==> src/rtl/spwm_phase_scheduler.sv <==
// Shares one registered half-wave sine LUT across three 120-degree phase channels for SPWM.
// Optional synchronous accumulator clear input phase_clr under `define SPWM_SCHED_PHASE_CLR_EN.
module spwm_phase_scheduler #(
    parameter int ACC_W       = 16,
    parameter int PHASE_B_OFS = 85,
    parameter int PHASE_C_OFS = 171
) (
    input  logic             clk,
    input  logic             rst,
    input  logic             tick,
    input  logic             run,
`ifdef SPWM_SCHED_PHASE_CLR_EN
    input  logic             phase_clr,
`endif
    input  logic [ACC_W-1:0] freq_word,
    output logic [7:0]       lut_addr,
    input  logic [11:0]      lut_data,
    output logic [11:0]      ref_a,
    output logic [11:0]      ref_b,
    output logic [11:0]      ref_c,
    output logic             neg_a,
    output logic             neg_b,
    output logic             neg_c,
    output logic             ref_valid,
    output logic             busy,
    output logic             overrun
);

    localparam logic [7:0] OFS_B = 8'(PHASE_B_OFS);
    localparam logic [7:0] OFS_C = 8'(PHASE_C_OFS);

    typedef enum logic [2:0] {
        IDLE,
        ADDR_A,
        ADDR_B,
        ADDR_C,
        WAIT,
        COMMIT
    } state_t;

    state_t           state, state_nxt;
    logic [ACC_W-1:0] acc;
    logic [ACC_W-1:0] acc_sum;
    logic [7:0]       p_a_nxt;
    logic [7:0]       p_a, p_b, p_c;
    logic [11:0]      sh_a, sh_b;
    logic [7:0]       addr_nxt;
    logic             clr_req;
    logic             accept;
    logic             drop;
    logic             ld_addr;
    logic             cap_a;
    logic             cap_b;
    logic             commit;

`ifdef SPWM_SCHED_PHASE_CLR_EN
    assign clr_req = phase_clr;
`else
    assign clr_req = 1'b0;
`endif

    assign acc_sum = acc + freq_word;
    assign p_a_nxt = acc_sum[ACC_W-1 -: 8];

    always_ff @(posedge clk) begin
        if (rst) begin
            state <= IDLE;
        end else begin
            state <= state_nxt;
        end
    end

    always_comb begin
        state_nxt = state;
        accept    = 1'b0;
        ld_addr   = 1'b0;
        addr_nxt  = lut_addr;
        cap_a     = 1'b0;
        cap_b     = 1'b0;
        commit    = 1'b0;
        case (state)
            IDLE: begin
                // A tick coincident with phase_clr is consumed without starting a sweep.
                if (tick && run && !clr_req) begin
                    accept    = 1'b1;
                    state_nxt = ADDR_A;
                end
            end
            ADDR_A: begin
                ld_addr   = 1'b1;
                addr_nxt  = {1'b0, p_a[6:0]};
                state_nxt = ADDR_B;
            end
            ADDR_B: begin
                ld_addr   = 1'b1;
                addr_nxt  = {1'b0, p_b[6:0]};
                state_nxt = ADDR_C;
            end
            ADDR_C: begin
                ld_addr   = 1'b1;
                addr_nxt  = {1'b0, p_c[6:0]};
                cap_a     = 1'b1;
                state_nxt = WAIT;
            end
            WAIT: begin
                cap_b     = 1'b1;
                state_nxt = COMMIT;
            end
            COMMIT: begin
                commit    = 1'b1;
                state_nxt = IDLE;
            end
            default: state_nxt = IDLE;
        endcase
    end

    assign drop = tick && run && (state != IDLE);
    assign busy = (state != IDLE) || ref_valid;

    always_ff @(posedge clk) begin
        if (rst) begin
            acc       <= '0;
            p_a       <= '0;
            p_b       <= '0;
            p_c       <= '0;
            lut_addr  <= '0;
            sh_a      <= '0;
            sh_b      <= '0;
            ref_a     <= '0;
            ref_b     <= '0;
            ref_c     <= '0;
            neg_a     <= 1'b0;
            neg_b     <= 1'b0;
            neg_c     <= 1'b0;
            ref_valid <= 1'b0;
            overrun   <= 1'b0;
        end else begin
            if (clr_req) begin
                acc <= '0;
            end else if (accept) begin
                acc <= acc_sum;
            end
            if (accept) begin
                p_a <= p_a_nxt;
                p_b <= p_a_nxt + OFS_B;
                p_c <= p_a_nxt + OFS_C;
            end
            if (ld_addr) begin
                lut_addr <= addr_nxt;
            end
            if (cap_a) begin
                sh_a <= lut_data;
            end
            if (cap_b) begin
                sh_b <= lut_data;
            end
            ref_valid <= commit;
            // Channel C arrives on the commit edge itself, so it bypasses the shadows.
            if (commit) begin
                ref_a <= sh_a;
                ref_b <= sh_b;
                ref_c <= lut_data;
                neg_a <= p_a[7];
                neg_b <= p_b[7];
                neg_c <= p_c[7];
            end
            if (drop) begin
                overrun <= 1'b1;
            end
        end
    end

endmodule
==> config.mk <==
export PLATFORM = asap7
export DESIGN_NAME = spwm_phase_scheduler
export DESIGN_NICKNAME = d
export VERILOG_FILES = /design/src/rtl/spwm_phase_scheduler.sv
export SDC_FILE = /design/constraint.sdc
export NUM_CORES = 1
export LEC_CHECK = 0
export BUFFER_PORTS_ARGS = -buffer_cell BUFx2_ASAP7_75t_R
export CORE_MARGIN = 1.5
export CORE_UTILIZATION = 45
export CORNER = BC
export CTS_BUF_LIST = BUFx8_ASAP7_75t_R BUFx16f_ASAP7_75t_R
export DETAILED_ROUTE_END_ITERATION = 10
export GPL_ROUTABILITY_DRIVEN = 0
export MAX_ROUTING_LAYER = M5
export PLACE_DENSITY = 0.71
export SLEW_MARGIN = 10
export SYNTH_ARGS = -nofsm -noshare
export SYNTH_HDL_FRONTEND = slang
export SYNTH_SLANG_ARGS = --single-unit
==> constraint.sdc <==
# times in ps, capacitances in fF
create_clock -name clk -period 680 [get_ports clk]
set_input_delay 102 -clock clk [delete_from_list [all_inputs] [get_ports clk]]
set_output_delay 102 -clock clk [all_outputs]
set_load 1 [all_outputs]
==> impl_metrics.csv, run 1 <==
group,metric,value,unit
clock_tree,path_clk_slew,18,ps
clock_tree,ctsRootBufferMaster,"BUFx8",
cells_and_area,final_net_count,714,
route,first_pass_iters,4,
pwr,p_comb_frac,0.227,
setup_path,cp_cell_sequence,"BUFx2 -> AND2x2 -> FAx1 -> INVx1 -> AO221x1 -> AND4x1 -> AOI22x1 -> XNOR2x2 -> AO21x2 -> AO21x2 -> NAND3x1 -> AND4x2",
timing,finalHoldViolCount,0,
setup_path,setup.worst_path.start,"freq_word[0]",
pwr,ir_drop,1.65,mV
hold_path,hold_path.startpoint,"p_c[3]$_SDFFE_PP0P_",
pwr,p_sw_frac,0.303,
global_routing,grt.overflow.total,0,
timing,layout_min_cycle_time,337,ps
route,num_vias,5545,
cells_and_area,drive_gt1_frac,0.424,
global_routing,grt_max_degree,68,
timing,maxSlewViolCount,0,
pwr,powerDensity,6320,nW/um^2
setup_path,crit_path_max_fanout,5,
route,post_drt_wl_per_cell,1.92,um
cells_and_area,areaGrowthSynthToFinish,11.7,%
timing,grt_setup_unrepaired,"false",
clock_tree,cts_buffer_depth,2,
route,via_per_inst,7.07,
clock_tree,cts_tree,"done",
timing,fin_crit_sh,0.495,
job,max_cap_viol_count,0,
pwr,internal_power,403,uW
timing,worst_hold_slack,40.5,ps
synth,avgSynthCellArea,0.130,sq um
synth,synth_top_cell_area_share,0.378,
synth,seq_area_frac_synth,0.378,
cells_and_area,diodes,0,
placed_design,port_buffers,80,
outcome,status,"finished clean",
global_routing,grt_util_all_layers,0.0884,
route,ant_nets,0,
synth,yosysTopAreaCell,"DFFHQNx1",
floorplan,coreArea,178,sq um
synth,synth_seq_cells,106,
setup_path,crit_top_cell,"AO21x2",
timing,fmax,2970,MHz
cells_and_area,n_fill_cell,925,
route,drc,0,
synth,synthDistinctLibCells,41,
clock_tree,postCtsResizedCells,0,
setup_path,path_class,"in2reg",
global_routing,first_global_vias,5039,
placed_design,pre_cts_slack,295,ps
route,wl,1.51,mm
setup_path,timing.rr.start,"acc[0]$_SDFFE_PP0P_",
timing,fin_ws,343,ps
synth,synth_nets,660,
timing,fin_skew,3.96,ps
synth,synth.area.top_cells,"DFFHQNx1, OA211x2, NAND2x1, INVx1, XNOR2x2",
timing,maxSlewHeadroom,0.308,
setup_path,cp-start-kind,"primary input",
route,drt_iter0_drc,182,
clock_tree,postCtsSetupBuffers,0,
setup_path,end_kind,"flop",
pwr,p_clk_frac,0.320,
synth,yosys_warnings,1,
setup_path,cp_slowest_cell,"AND4x1",
setup_path,worstPathArrival,369,ps
setup_path,critPathMaxStageDelay,35,ps
clock_tree,cts_made_buffers,9,
floorplan,rows,49,
pwr,seqPwrFrac,0.452,
timing,timing.setup.tns,0,ps
global_routing,grt_pass1_wl,2.41,mm
clock_tree,clock_latency,44,ps
pwr,net-switching-power,175,uW
clock_tree,numClockSinks,106,
pwr,leakagePower,60.7,nW
clock_tree,h-tree-depth,3,
hold_path,min_path_type,"reg2reg",
setup_path,critPathRequiredTime,712,ps
synth,syn_inst,627,
floorplan,io_pins,82,
timing,tightest_slew,221,ps
floorplan,dieHeight,16.5,um
floorplan,initial_core_util,0.460,
placed_design,dp_hpwl,1.11,mm
floorplan,dieWidth,16.5,um
timing,setup_violations,0,
synth,synth_area,81.8,sq um
floorplan,fp.dieArea,272,sq um
clock_tree,holdBufCountCts,0,
==> placed cells by master (no fill, tap or decap), types with 3 or more instances in the layout <==
cell type       n
AND2x2         30
CKINVDCx6p67    3
DFFHQNx1      106
OAI21x1         6
AO21x1         20
OR4x1           3
NAND3x1         9
OR2x2          26
AO221x1        13
BUFx2          80
OR3x1          16
BUFx8           9
AO22x1         15
OA211x2        77
AND4x1          3
MAJx2           3
AO31x2          3
AND3x1         21
INVx1          80
XOR2x2         10
NAND2x1        71
AOI21x1         9
OA21x2          9
NOR2x1          8
AO21x2          5
AOI211x1        4
AO32x1          5
XNOR2x2        18
==> per-stage QoR <==
stage	utilization	cell area, sq um	power (mW)	std cells
3_5_place_dp	0.493	87.7	0.401	768
3_3_place_gp	0.493	87.7	0.399	768
2_1_floorplan	-	81.8	0.385	627
5_1_grt	0.514	91.4	0.593	784
6_report	0.514	91.4	0.578	784
4_1_cts	0.514	91.4	0.580	784
==> routing by layer <==
layer / share of wire / track usage / up-vias / routed length [um]
M7: 0 / - / - / 0
M6: 0 / - / 0 / 0
M5: 0.045 / 0.0264 / 0 / 68
M4: 0.054 / 0.0141 / 54 / 81
M3: 0.47 / 0.130 / 237 / 713
M2: 0.43 / 0.160 / 2996 / 645
M1: - / - / 2258 / -
==> logic make-up (layout without fill, tap and decap cells) <==
group	Yosys count	count (layout)	share of synthesized area
simple gates	191	191	0.214
compound gates	175	175	0.262
buf+inv	121	180	0.0811
flops	106	106	0.378
xor+xnor	29	29	0.0570
fa+ha+maj	4	4	0.00731
other cells	1	1	0.000535
==> sequential cells by signal, summed over array words and instances (netlist names) <==
name and cells:
acc 16, ref_a 12, ref_b 12, ref_c 12, sh_a 12, sh_b 12, p_b 8, lut_addr 7
p_c 7, state 3, neg_a 1, neg_b 1, neg_c 1, overrun 1, ref_valid 1
==> Yosys cell counts (all sizes together) <==
library cell  count
FA                1
AO221            14
MAJ               3
NAND3             9
OAI21             6
AOI211            4
INV              83
OA31              1
OR4               3
AO31              3
BUF              38
OA21              9
AO22             15
AO222             2
AND2             30
XNOR2            19
AOI21             9
AND4              5
AOI22             2
OA211            77
TIELO             1
AOI221            1
NOR2              8
AO211             2
XOR2             10
AO21             25
AO32              5
AND3             23
DFFHQN          106
OR2              26
OR3              16
NAND2            71
==> power groups by stage <==
stage / sequential, mW / clock (mW) / combinational [mW]
after floorplan: 0.268 / 0 / 0.117
after global placement: 0.270 / 0 / 0.130
after detailed placement: 0.270 / 0 / 0.131
after CTS: 0.262 / 0.187 / 0.132
after global routing: 0.262 / 0.194 / 0.137
final: 0.261 / 0.185 / 0.131
==> final cells by class <==
class / count / area (sq um) / share of cell area
Clock buffer: 10 / 1.90 / 0.0207
Sequential cell: 106 / 30.9 / 0.338
Tap cell: 98 / 2.86 / 0.0313
Multi-Input combinational cell: 399 / 44.3 / 0.484
Timing Repair Buffer: 81 / 5.92 / 0.0648
Clock inverter: 6 / 1.84 / 0.0201
Inverter: 83 / 3.70 / 0.0405
Tie cell: 1 / 0.0437 / 0.000478
==> worst paths after layout <==
check | depth (start not counted) | slack [ps] | endpoint
min | 1 | 40 | p_c[3]$_SDFFE_PP0P_
max | 12 | 343 | p_c[4]$_SDFFE_PP0P_
max reg2reg | 12 | 363 | p_c[4]$_SDFFE_PP0P_
min reg2reg | 1 | 40 | p_c[3]$_SDFFE_PP0P_
==> critical path: cells and delay by family <==
family | cells | cell delay (ps)
adders and majority gates | 1 | 17
xor gates and xnor gates | 1 | 28
AOI/OAI and AO/OA | 4 | 94
and+or+nand+nor | 4 | 97
buffers and inverters | 2 | 27
(Power assumes the default switching activity.)
==> run 2: changes to the inputs <==
clock period = 320 ps   (was 680 ps; I/O delays follow)
==> run 2 against run 1 <==
Compared with the run above:
- power up 110%
- sequential share of layout area rose by 0.097 points
- cell area is 0.29% lower
- clock-buffer cell count decreased by 1
- critical path depth grew 1
- final cell count is 1.1% higher
- worst setup slack got worse by 330 ps
- critical endpoint is now p_b[6]$_SDFFE_PP0P_
==> impl_metrics.csv, run 2 (synthesized netlist as in run 1, its figures left out) <==
group,metric,value,unit
cells_and_area,areaGrowthSynthToFinish,11.4,%
timing,maxSlewHeadroom,0.505,
global_routing,grt_util_all_layers,0.0901,
pwr,leakagePower,61.2,nW
route,drt_iter0_drc,161,
global_routing,first_global_vias,5171,
pwr,ir_drop,3.30,mV
cells_and_area,mostFrequentLayoutCells,"DFFHQNx1, INVx1, BUFx2",
placed_design,dp_hpwl,1.17,mm
timing,fmax,3270,MHz
setup_path,end_kind,"flop",
global_routing,grt_max_degree,81,
cells_and_area,multi_input_comb_area,44.3,sq um
floorplan,rows,49,
route,first_pass_iters,3,
clock_tree,cts_buffer_depth,2,
setup_path,cp-start-kind,"flop",
route,dr_wl_m4,82,um
clock_tree,cts_tree,"done",
cells_and_area,final_common_cell,"DFFHQNx1",
timing,maxSlewViolCount,0,
route,post_drt_wl_per_cell,1.93,um
cells_and_area,final_net_count,723,
route,drc,0,
route,wl_m3,721,um
global_routing,grt.overflow.total,0,
floorplan,initial_core_util,0.460,
floorplan,dieWidth,16.5,um
floorplan,coreArea,178,sq um
placed_design,dpl_cell_area,88.6,sq um
pwr,powerDensity,13000,nW/um^2
route,ant_nets,0,
clock_tree,ctsRootBufferMaster,"BUFx8",
hold_path,min_path_type,"in2reg",
outcome,status,"finished clean",
timing,fin_skew,3.77,ps
cells_and_area,diodes,0,
setup_path,crit_path_max_fanout,6,
timing,layout_min_cycle_time,306,ps
floorplan,fp.dieArea,272,sq um
floorplan,io_pins,82,
clock_tree,numClockSinks,106,
cells_and_area,n_fill_cell,913,
cells_and_area,fin_util,0.512,
timing,setup_violations,0,
clock_tree,clock_latency,44,ps
floorplan,dieHeight,16.5,um
job,max_cap_viol_count,0,
timing,grt_setup_unrepaired,"false",
clock_tree,h-tree-depth,3,
route,top_layer_used,"M5",
route,wl,1.53,mm
timing,fin_crit_sh,0.956,
setup_path,critPathRequiredTime,349,ps
cells_and_area,largest_reg_flops,16,
clock_tree,cts_made_buffers,9,
cells_and_area,regArea,30.9,sq um
cells_and_area,postLayoutCellArea,91.2,sq um
global_routing,grt_pass1_wl,2.46,mm
timing,tightest_slew,158,ps
route,wl_m2,653,um
clock_tree,path_clk_slew,16,ps
cells_and_area,drive_gt1_frac,0.432,
setup_path,path_class,"reg2reg",
route,num_vias,5497,
timing,finalHoldViolCount,0,
route,via_per_inst,6.93,
cells_and_area,regMostFlops,"acc",
placed_design,port_buffers,80,
setup_path,worstPathArrival,335,ps
==> run 2: cell types whose count changed in the layout (fill, tap and decap cells not counted), sizes merged <==
cell and change:
BUF +8, INV +5, CKINVDC -4
==> run 2: power breakdown <==
group	switching, mW	total (mW)	internal, mW
Combinational	0.140	0.285	0.146
Clock	0.197	0.344	0.147
Sequential	0.0212	0.556	0.535
Total	0.358	1.19	0.828
==> run 2: worst max-delay path: stages (launching register included) <==
cell      delay [ps]
DFFHQNx1          39
INVx1             13
AND2x2            17
FAx1              17
INVx1             14
AO221x1           28
AND4x2            34
AOI22x1           14
OA21x2            21
AND2x2            16
BUFx3             17
AO21x2            25
AO32x1            24
AOI211x1          11
==> run 2: repair_timing <==
item                                    4_1_cts  5_1_grt
resized for setup                             0        1
endpoints found under the hold margin         0        0
setup buffers                                 0        0
endpoints found under the setup margin        0        1
hold buffers                                  0        0
==> run 2: routing by layer <==
metal,track usage,vias to the layer above
M7,-,-
M6,-,0
M5,0.0287,0
M4,0.0138,55
M3,0.135,207
M2,0.160,2959
M1,-,2276
==> run 2: layout make-up <==
cell class / count / area share
Clock buffer: 9 / 0.0173
Multi-Input combinational cell: 399 / 0.486
Inverter: 83 / 0.0406
Tie cell: 1 / 0.000480
Timing Repair Buffer: 90 / 0.0749
Sequential cell: 106 / 0.339
Tap cell: 98 / 0.0313
Clock inverter: 7 / 0.0107
==> run 2: metrics by stage <==
stage	hold WS (ps)	total power, mW	std cells	setup slack, ps	TNS, ps
6_report	26.5	1.19	793	14.2	0
5_1_grt	23.6	1.22	793	2.88	0
4_1_cts	24.6	1.19	793	11.7	0
3_5_place_dp	40.5	0.858	777	-0.591	-0.663
3_3_place_gp	40.7	0.855	777	1.81	0
2_1_floorplan	39.0	0.817	627	12.9	0
==> run 2: path summary, 6_finish.rpt <==
kind                       start                    to  slack (ps)  depth (start not counted)
max          acc[0]$_SDFFE_PP0P_   p_b[6]$_SDFFE_PP0P_          14                         13
min                  lut_data[4]  sh_b[4]$_SDFFE_PP0P_          26                          2
max reg2reg  acc[0]$_SDFFE_PP0P_   p_b[6]$_SDFFE_PP0P_          14                         13
min reg2reg  p_c[3]$_SDFFE_PP0P_   p_c[3]$_SDFFE_PP0P_          41                          1
==> run 3: changes to the inputs <==
--- a/config.mk
+++ b/config.mk
@@ -16,2 +16,3 @@
 export PLACE_DENSITY = 0.71
+export REMOVE_ABC_BUFFERS = 1
 export SLEW_MARGIN = 10
==> constraint.sdc (replaced) <==
# times in ps, capacitances in fF
create_clock -name clk -period 320 [get_ports clk]
set_input_delay 32 -clock clk [delete_from_list [all_inputs] [get_ports clk]]
set_output_delay 32 -clock clk [all_outputs]
set_load 1 [all_outputs]
==> run 3 against run 2 <==
Compared with the run above:
- combinational power about the same
- core utilization grew 0.30 points
- first-iteration DRC count down 26%
- clock power rose by 19%
- fmax decreased by 1.1%
- die area unchanged
==> impl_metrics.csv, run 3 (synthesized netlist as in run 1, its figures left out) <==
group,metric,value,unit
outcome,status,"finished clean",
setup_path,cp-start-kind,"flop",
route,wl,1.53,mm
global_routing,grt_pass1_wl,2.47,mm
timing,fin_skew,4.78,ps
cells_and_area,postLayoutCellArea,91.7,sq um
route,wl_m2,632,um
setup_path,path_buf_inv,3,
route,num_vias,5635,
clock_tree,ctsRootBufferMaster,"BUFx8",
route,first_pass_iters,3,
timing,tightest_slew,92.9,ps
clock_tree,path_clk_slew,18,ps
clock_tree,cts_buffer_depth,2,
cells_and_area,final_net_count,723,
cells_and_area,regArea,30.9,sq um
pwr,total_power,1.25,mW
timing,layout_min_cycle_time,309,ps
cells_and_area,areaGrowthSynthToFinish,12.0,%
global_routing,busiest_layer,"M2",
floorplan,io_pins,82,
cells_and_area,regMostFlops,"acc",
timing,maxSlewHeadroom,0.710,
pwr,ir_drop,3.67,mV
pwr,powerDensity,13600,nW/um^2
floorplan,rows,49,
setup_path,critPathRequiredTime,350,ps
cells_and_area,largest_reg_flops,16,
setup_path,end_kind,"flop",
clock_tree,clock_latency,45,ps
cells_and_area,final_cells,792,
route,dr_wl_m4,107,um
global_routing,grt_util_all_layers,0.0899,
timing,fmax,3230,MHz
pwr,leakagePower,61.9,nW
timing,fin_crit_sh,0.967,
cells_and_area,final_common_cell,"DFFHQNx1",
job,max_cap_viol_count,0,
floorplan,dieHeight,16.5,um
timing,maxSlewViolCount,0,
route,drc,0,
cells_and_area,diodes,0,
setup_path,cp_slowest_cell,"DFFHQNx1",
setup_path,cpLargestDelayFamily,"compound AO/OA/AOI/OAI gates",
setup_path,crit_path_max_fanout,6,
route,post_drt_wl_per_cell,1.93,um
floorplan,coreArea,178,sq um
clock_tree,h-tree-depth,3,
setup_path,cp_cell_sequence,"INVx1 -> AND2x2 -> FAx1 -> INVx1 -> AO221x1 -> AND4x2 -> AOI22x1 -> OA21x2 -> AND2x2 -> BUFx3 -> AO21x2 -> AO32x1 -> AOI211x1",
floorplan,initial_core_util,0.460,
cells_and_area,drive_gt1_frac,0.432,
global_routing,grt.overflow.total,0,
route,via_per_inst,7.11,
global_routing,grt_use_m3,0.137,
route,wl_m3,722,um
floorplan,fp.dieArea,272,sq um
hold_path,min_path_type,"in2reg",
cells_and_area,n_fill_cell,889,
route,drt_iter0_drc,119,
global_routing,grt_max_degree,54,
timing,timing.setup.tns,0,ps
placed_design,dp.cells,777,
route,ant_nets,0,
cells_and_area,multi_input_comb_area,44.3,sq um
setup_path,worstPathArrival,339,ps
timing,setup_violations,0,
floorplan,dieWidth,16.5,um
timing,grt_setup_unrepaired,"false",
cells_and_area,mostFrequentLayoutCells,"DFFHQNx1, INVx1, BUFx2",
global_routing,first_global_vias,5249,
clock_tree,cts_tree,"done",
placed_design,dp_hpwl,1.16,mm
clock_tree,postCtsSetupBuffers,0,
global_routing,grt_use_m4,0.0207,
clock_tree,numClockSinks,106,
global_routing,use_m2,0.156,
setup_path,critPathMaxStageDelay,40,ps
setup_path,path_class,"reg2reg",
placed_design,dpl_cell_area,88.5,sq um
timing,finalHoldViolCount,0,
clock_tree,cts_made_buffers,9,
placed_design,port_buffers,80,
run 3: worst reg2reg max path, stage by stage (launching register included):
cell,delay [ps]
DFFHQNx1,40
INVx1,13
AND2x2,18
FAx1,17
INVx1,14
AO221x1,28
AND4x2,34
AOI22x1,15
OA21x2,21
AND2x2,16
BUFx3,17
AO21x2,25
AO32x1,25
AOI211x1,11
run 3: per-layer routing:
layer / share of wire / vias to the layer above
M4: 0.070 / 47
M7: 0 / -
M1: - / 2274
M5: 0.045 / 0
M3: 0.47 / 262
M2: 0.41 / 3052
M6: 0 / 0
run 3: report_power, final:
| part | internal [mW] | total (mW) | switching [mW] |
|---|---|---|---|
| Combinational | 0.144 | 0.284 | 0.140 |
| Clock | 0.231 | 0.410 | 0.179 |
| Sequential | 0.535 | 0.556 | 0.0206 |
| Total | 0.910 | 1.25 | 0.340 |
run 3: path summary, 6_finish.rpt:
kind | from | endpoint | slack, ps | depth (start not counted)
max | acc[0]$_SDFFE_PP0P_ | p_b[6]$_SDFFE_PP0P_ | 11 | 13
min | lut_data[10] | sh_a[10]$_SDFFE_PP0P_ | 10 | 2
max reg2reg | acc[0]$_SDFFE_PP0P_ | p_b[6]$_SDFFE_PP0P_ | 11 | 13
min reg2reg | p_c[3]$_SDFFE_PP0P_ | p_c[3]$_SDFFE_PP0P_ | 41 | 1
run 3: stage by stage:
step	hold WS [ps]	utilization	setup WS (ps)
2_1_floorplan	26.7	-	17.9
3_3_place_gp	40.9	0.498	14.4
3_5_place_dp	40.5	0.498	9.89
4_1_cts	8.90	0.515	11.7
5_1_grt	8.25	0.515	1.59
6_report	10.1	0.515	10.7
run 3: layout make-up:
| class | count | area share |
|---|---|---|
| clock buffer | 13 | 0.0296 |
| clock inverter | 2 | 0.00461 |
| inverter | 83 | 0.0404 |
| multi-input combinational | 399 | 0.483 |
| sequential | 106 | 0.337 |
| tap | 98 | 0.0312 |
| tie | 1 | 0.000477 |
| timing repair buffer | 90 | 0.0738 |
run 3: what timing repair did:
item / in CTS / in global routing
setup endpoints to repair: 0 / 1
hold buffers: 0 / 0
resized for setup: 0 / 1
